**src/rtl/hdmi_pattern_sequencer_if.sv**
```systemverilog
// Config request channel of the HDMI test-pattern sequencer.
// Carries valid/ready, the requested mode and the number of extra frames per ramp step.
interface hdmi_pattern_sequencer_if;
  logic       cfg_valid;
  logic       cfg_ready;
  logic [1:0] cfg_mode;
  logic [7:0] cfg_hold;

  modport master (output cfg_valid, output cfg_mode, output cfg_hold, input cfg_ready);
  modport slave  (input cfg_valid, input cfg_mode, input cfg_hold, output cfg_ready);
endinterface

```
**src/rtl/hdmi_pattern_sequencer.sv**
```systemverilog
// Frame-synchronous test-pattern sequencer: detects VSYNC falls on the pixel clock and steps
// the per-frame overlay colour through off / ramp up / ramp down / solid modes.
module hdmi_pattern_sequencer #(
  parameter logic [7:0] RAMP_MAX   = 8'd255,
  parameter logic [7:0] IDLE_COLOR = 8'd10,
  parameter logic [1:0] DEF_MODE   = 2'd1
) (
  input  logic                           clk,
  input  logic                           reset_n,
  input  logic                           HDMI_TX_VS,
  hdmi_pattern_sequencer_if.slave        cfg,
  output logic [7:0]                     ppe_red,
  output logic [7:0]                     ppe_green,
  output logic [7:0]                     ppe_blue,
  output logic [11:0]                    frame_cnt,
  output logic                           busy
);

  typedef enum logic [1:0] {ST_OFF, ST_RAMP, ST_GAP, ST_SOLID} state_t;

  function automatic state_t mode_state(input logic [1:0] mode);
    case (mode)
      2'd0:    mode_state = ST_OFF;
      2'd3:    mode_state = ST_SOLID;
      default: mode_state = ST_RAMP;
    endcase
  endfunction

  function automatic logic [23:0] pixel(input state_t st, input logic dn, input logic [7:0] step);
    logic [7:0] lvl;
    lvl   = dn ? (RAMP_MAX - step) : step;
    pixel = {3{IDLE_COLOR}};
    case (st)
      ST_RAMP:  pixel = {lvl, lvl - 8'd1, lvl - 8'd1};
      ST_SOLID: pixel = {3{RAMP_MAX}};
      default:  ;
    endcase
  endfunction

  logic       vs_s1_q, vs_s2_q, vs_hist_q, vs_fall_q;
  logic [1:0] settle_q;

  state_t      state_q, state_d;
  logic        dn_q, dn_d;
  logic [7:0]  step_q, step_d;
  logic [7:0]  hold_cnt_q, hold_cnt_d;
  logic [7:0]  hold_q, hold_d;
  logic        pend_vld_q, pend_vld_d;
  logic [1:0]  pend_mode_q, pend_mode_d;
  logic [7:0]  pend_hold_q, pend_hold_d;
  logic [11:0] frame_cnt_q, frame_cnt_d;
  logic [7:0]  red_q, red_d, grn_q, grn_d, blu_q, blu_d;

  state_t     eff_state;
  logic       eff_dn;
  logic [7:0] eff_step, eff_hcnt, eff_hold;

  // The chain resets high; edges are only trusted once it has been refilled with real samples,
  // so a VSYNC already low at reset release never looks like a frame boundary.
  always_ff @(posedge clk or negedge reset_n) begin
    if (!reset_n) begin
      vs_s1_q   <= 1'b1;
      vs_s2_q   <= 1'b1;
      vs_hist_q <= 1'b1;
      settle_q  <= 2'd0;
      vs_fall_q <= 1'b0;
    end else begin
      vs_s1_q   <= HDMI_TX_VS;
      vs_s2_q   <= vs_s1_q;
      vs_hist_q <= vs_s2_q;
      if (settle_q != 2'd3) settle_q <= settle_q + 2'd1;
      vs_fall_q <= vs_hist_q & ~vs_s2_q & (settle_q == 2'd3);
    end
  end

  always_ff @(posedge clk or negedge reset_n) begin
    if (!reset_n) begin
      state_q     <= mode_state(DEF_MODE);
      dn_q        <= (DEF_MODE == 2'd2);
      step_q      <= 8'd0;
      hold_cnt_q  <= 8'd0;
      hold_q      <= 8'd0;
      pend_vld_q  <= 1'b0;
      pend_mode_q <= 2'd0;
      pend_hold_q <= 8'd0;
      frame_cnt_q <= 12'd0;
      red_q       <= IDLE_COLOR;
      grn_q       <= IDLE_COLOR;
      blu_q       <= IDLE_COLOR;
    end else begin
      state_q     <= state_d;
      dn_q        <= dn_d;
      step_q      <= step_d;
      hold_cnt_q  <= hold_cnt_d;
      hold_q      <= hold_d;
      pend_vld_q  <= pend_vld_d;
      pend_mode_q <= pend_mode_d;
      pend_hold_q <= pend_hold_d;
      frame_cnt_q <= frame_cnt_d;
      red_q       <= red_d;
      grn_q       <= grn_d;
      blu_q       <= blu_d;
    end
  end

  // The state registers hold the step that the next frame will show; a pending config
  // replaces it, the frame displays it, and the registers then advance past it.
  always_comb begin
    state_d     = state_q;
    dn_d        = dn_q;
    step_d      = step_q;
    hold_cnt_d  = hold_cnt_q;
    hold_d      = hold_q;
    pend_vld_d  = pend_vld_q;
    pend_mode_d = pend_mode_q;
    pend_hold_d = pend_hold_q;
    frame_cnt_d = frame_cnt_q;
    red_d       = red_q;
    grn_d       = grn_q;
    blu_d       = blu_q;

    eff_state = state_q;
    eff_dn    = dn_q;
    eff_step  = step_q;
    eff_hcnt  = hold_cnt_q;
    eff_hold  = hold_q;
    if (pend_vld_q) begin
      eff_state = mode_state(pend_mode_q);
      eff_dn    = (pend_mode_q == 2'd2);
      eff_step  = 8'd0;
      eff_hcnt  = 8'd0;
      eff_hold  = pend_hold_q;
    end

    if (cfg.cfg_valid && !pend_vld_q) begin
      pend_vld_d  = 1'b1;
      pend_mode_d = cfg.cfg_mode;
      pend_hold_d = cfg.cfg_hold;
    end

    if (vs_fall_q) begin
      frame_cnt_d           = frame_cnt_q + 12'd1;
      {red_d, grn_d, blu_d} = pixel(eff_state, eff_dn, eff_step);
      state_d               = eff_state;
      dn_d                  = eff_dn;
      step_d                = eff_step;
      hold_cnt_d            = eff_hcnt;
      hold_d                = eff_hold;
      if (pend_vld_q) pend_vld_d = 1'b0;
      case (eff_state)
        ST_RAMP: begin
          if (eff_hcnt < eff_hold) begin
            hold_cnt_d = eff_hcnt + 8'd1;
          end else begin
            hold_cnt_d = 8'd0;
            if (eff_step < RAMP_MAX) begin
              step_d = eff_step + 8'd1;
            end else begin
              state_d = ST_GAP;
              step_d  = 8'd0;
            end
          end
        end
        ST_GAP: begin
          state_d    = ST_RAMP;
          step_d     = 8'd0;
          hold_cnt_d = 8'd0;
        end
        default: ;
      endcase
    end
  end

  assign cfg.cfg_ready = ~pend_vld_q;
  assign ppe_red       = red_q;
  assign ppe_green     = grn_q;
  assign ppe_blue      = blu_q;
  assign frame_cnt     = frame_cnt_q;
  assign busy          = (state_q != ST_OFF);

endmodule
```
**src/flat_wrapper.sv**
```systemverilog
// flat-port wrapper written by rule: the top's interface ports become plain ports
module hdmi_pattern_sequencer_flat 
#(
  parameter logic [7:0] RAMP_MAX   = 8'd255,
  parameter logic [7:0] IDLE_COLOR = 8'd10,
  parameter logic [1:0] DEF_MODE   = 2'd1
)
  (clk, reset_n, HDMI_TX_VS, ppe_red, ppe_green, ppe_blue, frame_cnt, busy, cfg_cfg_valid, cfg_cfg_mode, cfg_cfg_hold, cfg_cfg_ready);
  hdmi_pattern_sequencer_if cfg_i ();
  input  logic clk;
  input  logic reset_n;
  input  logic HDMI_TX_VS;
  output logic [7:0] ppe_red;
  output logic [7:0] ppe_green;
  output logic [7:0] ppe_blue;
  output logic [11:0] frame_cnt;
  output logic busy;
  input wire logic [$bits(cfg_i.cfg_valid)-1:0] cfg_cfg_valid;
  input wire logic [$bits(cfg_i.cfg_mode)-1:0] cfg_cfg_mode;
  input wire logic [$bits(cfg_i.cfg_hold)-1:0] cfg_cfg_hold;
  output wire logic [$bits(cfg_i.cfg_ready)-1:0] cfg_cfg_ready;
  assign cfg_i.cfg_valid = cfg_cfg_valid;
  assign cfg_i.cfg_mode = cfg_cfg_mode;
  assign cfg_i.cfg_hold = cfg_cfg_hold;
  assign cfg_cfg_ready = cfg_i.cfg_ready;
  hdmi_pattern_sequencer #(.RAMP_MAX(RAMP_MAX), .IDLE_COLOR(IDLE_COLOR), .DEF_MODE(DEF_MODE)) u_core (.clk(clk), .reset_n(reset_n), .HDMI_TX_VS(HDMI_TX_VS), .cfg(cfg_i), .ppe_red(ppe_red), .ppe_green(ppe_green), .ppe_blue(ppe_blue), .frame_cnt(frame_cnt), .busy(busy));
endmodule
```
**config.mk**
```make
export PLATFORM = ihp-sg13g2
export DESIGN_NAME = hdmi_pattern_sequencer_flat
export DESIGN_NICKNAME = d
export VERILOG_FILES = /design/src/rtl/hdmi_pattern_sequencer_if.sv /design/src/rtl/hdmi_pattern_sequencer.sv /design/src/flat_wrapper.sv
export SDC_FILE = /design/constraint.sdc
export NUM_CORES = 1
export LEC_CHECK = 0
export ABC_AREA = 1
export BUFFER_PORTS_ARGS = -buffer_cell sg13g2_buf_1
export CAP_MARGIN = 10
export CORE_MARGIN = 20
export CORE_UTILIZATION = 43
export CTS_CLUSTER_DIAMETER = 120
export DETAILED_ROUTE_END_ITERATION = 6
export RECOVER_POWER = 50
export SLEW_MARGIN = 20
export SYNTH_ARGS = -nofsm -noshare
export SYNTH_HDL_FRONTEND = slang
export SYNTH_SLANG_ARGS = --single-unit
```
**constraint.sdc**
```tcl
create_clock -name clk -period 2.5 [get_ports clk]
set_input_delay 0 -clock clk [delete_from_list [all_inputs] [get_ports clk]]
set_output_delay 0 -clock clk [all_outputs]
set_load 0.1 [all_outputs]
```
==> reports/metrics.cfg <==
[clock_network]
numCtsBuffers=17
tritoncts=done
path_clk_slew_ns=0.03
cts_buffer_depth=2
root_buffer=buf_4
postCtsSetupBuffers=0
htreeDepth=4
clk_latency_ns=0.34
cts.sinks=72

[drt]
vias=3140
antenna_left=0
dr.pass1.iters=4
routed_wire_length_per_instance_um=22.38
drc=0
wl_metal3_um=5301
wl_metal4_um=564
drt_iter0_markers=183
drt-total-wl_um=12270
routedLengthmetal2_um=6399
viasPerCell=5.730

[setup_path]
cp_max_fo=8
cp.required_ns=2.72
end_kind=register
path_class=reg2reg
crit_path_start_kind=register
arrival_ns=2.34
cp-startpoint=u_core.pend_vld_q
r2r_start=u_core.pend_vld_q

[sta]
tightest_slew_ns=0.4272
relSlewSlack_pct=82.96
fin_skew_ns=0.01477
drv_fanout=1
hold_viol_final=0
layout_min_cycle_time_ns=2.120
fin_tns_setup_ns=0
rsz0062_at_grt=false
finalMaxSlewViolations=0
setup_violations=0
holdWs_ns=0.1307
fmax_mhz=471.6
fin_crit_sh_pct=84.82

[floorplan]
num_tap_cells=0
core-area_mm2=0.01515
die_w_um=165.8
dieArea_mm2=0.02748
fp-row-count=32
io_pins=52
start_util_pct=44.89
chipHeight_um=165.8

[power_and_ir_drop]
power.leakage_nw=491.6
ir_drop_uv=8288
power_density_mw_per_mm2=613.2

[global_route]
grt_usage_pct=6.197
antenna_found_initial=0
grt_overflow_total=0
grt_pass1_vias=3155
grt_max_degree=17
grt_pass1_wl_um=19760

[run]
cap_viol_max_count=0

[hold_path]
hold_class=in2reg
min_from=HDMI_TX_VS

[placed_design]
dp_hpwl_um=9419
portBuffers=51
gp_congestion=0.5192

[cells_and_area]
n_antenna_cell=0
syn_to_final_growth_pct=15.39
fin_nets=556
fillers=899
drive_gt1_share_pct=6.569

[run_status]
violations=fanout limit
status=finished with violations

[logic_synthesis]
yosysTopAreaCell=dfrbpq_1
synth_common_cells=nand2_1 (97), dfrbpq_1 (72), inv_1 (55)
yosys-top-cells-area=dfrbpq_1 (52%), nand2_1 (10%), inv_1 (4.4%), o21ai_1 (4.1%), a21oi_1 (3.9%)
synth-seq-cells=72
synth_nets=464
yosysTopAreaCellShare_pct=51.86
syn_area_per_cell_um2=15.12
yosysMostFrequentCell=nand2_1
synth_area_mm2=0.006802
synth_cell_types=28
synth_flop_cell=dfrbpq_1
synth_cells=450
yosys_warnings=1
ys_seq_area_share_pct=51.86

-- area by class of cell --
cell class,count,area [um2],share of cell area [%]
clock buffers,17,391.9,4.993
multi-input cells,292,2707,34.49
repair buffers,97,831.0,10.59
clock inverters,8,43.55,0.5548
flip-flops and latches,72,3527,44.94
inverters,62,348.4,4.438
-- kinds of logic (layout without fill, tap and decap cells) --
logic type | Yosys count | in the layout | synth area share [%]
AO/OA/AOI/OAI | 73 | 73 | 10.13
XOR/XNOR | 21 | 21 | 4.481
buffers and inverters | 86 | 184 | 8.349
flip-flops | 72 | 72 | 51.86
multiplexers | 11 | 11 | 2.934
AND/OR/NAND/NOR | 187 | 187 | 22.25
-- what timing repair did --
action                                  CTS  global route
hold buffers                             13             0
hold endpoints to repair                 14             0
endpoints found under the setup margin    0             0
gates resized for setup                   0             0
-- metrics by stage --
| stage | cell area, um2 | std cells | worst slack [ns] | power (mW) | utilization, % |
|---|---|---|---|---|---|
| after CTS | 7855 | 548 | 0.5133 | 4.856 | 51.83 |
| after detailed placement | 7207 | 510 | 0.5525 | 4.013 | 47.56 |
| after global placement | 7207 | 510 | 0.6267 | 3.986 | 47.56 |
| after global routing | 7849 | 548 | 0.2131 | 5.057 | 51.80 |
| final | 7849 | 548 | 0.3796 | 4.813 | 51.80 |
| after floorplan | 6802 | 450 | 0.7152 | 3.673 | - |
-- flip-flops by register name, indices dropped and copies added (netlist names) --
| register | cells |
|---|---|
| u_core.frame_cnt | 12 |
| u_core.hold_cnt_q | 8 |
| u_core.hold_q | 8 |
| u_core.pend_hold_q | 8 |
| u_core.ppe_blue | 8 |
| u_core.ppe_red | 8 |
| u_core.step_q | 8 |
| u_core.pend_mode_q | 2 |
| u_core.settle_q | 2 |
| u_core.state_q | 2 |
| u_core.dn_q | 1 |
| u_core.pend_vld_q | 1 |
| u_core.vs_fall_q | 1 |
| u_core.vs_hist_q | 1 |
| u_core.vs_s1_q | 1 |
| u_core.vs_s2_q | 1 |
-- per-layer routing --
| metal | GRT usage (%) | part of all wire, % |
|---|---|---|
| Metal2 | 15.80 | 52 |
| Metal3 | 9.458 | 43 |
| Metal4 | 0.3085 | 4.6 |
| Metal5 | 0 | 0 |
-- worst paths after layout --
kind	end	slack, ns	cells after the start
worst max-delay path	u_core.step_q[5]	0.38	22
worst min-delay path	u_core.vs_s1_q	0.13	3
worst max register to register	u_core.step_q[5]	0.38	22
worst min register to register	u_core.vs_s2_q	0.19	0
max in group asynchronous	u_core.ppe_red[0]	1.37	5
min in group asynchronous	u_core.pend_hold_q[2]	0.30	2
-- critical path: stages (launching register included) --
cell      delay [ns]
dfrbpq_1        0.24
inv_1           0.19
buf_2           0.17
nand2_1         0.15
nand2_1         0.07
nand2_1         0.06
nand2_1         0.05
nand2_1         0.05
nand2_1         0.04
nand2_1         0.05
nand2_1         0.04
nand2_1         0.06
nand2_1         0.04
nand2_1         0.05
nand2_1         0.04
nand2_1         0.05
nand2_1         0.09
buf_1           0.17
nand3_1         0.19
nor2b_1         0.10
nor2b_1         0.05
nand2_1         0.04
nand2_1         0.04
-- layout by cell type, fill, tap and decap left out, types with 6 or more instances in the layout --
cell type	netlist	layout
nor2b_1	9	9
a22oi_1	11	11
dlygate4sd3_1	0	13
inv_2	6	6
nand2_1	97	97
nor2_2	7	7
inv_1	55	64
xnor2_1	13	13
nand4_1	8	8
o21ai_1	31	31
a21oi_1	29	29
buf_1	16	82
xor2_1	8	8
mux2_1	11	11
buf_8	1	16
nor2_1	29	29
nand2b_1	9	9
dfrbpq_1	72	72
nand3_1	17	17
-- where the power goes --
| part | switching [mW] | internal (mW) |
|---|---|---|
| clock network | 0.319 | 0.491 |
| logic | 1.41 | 0.444 |
| registers | 0.123 | 2.02 |
| total | 1.85 | 2.96 |
Power figures use the tool's default switching activity.
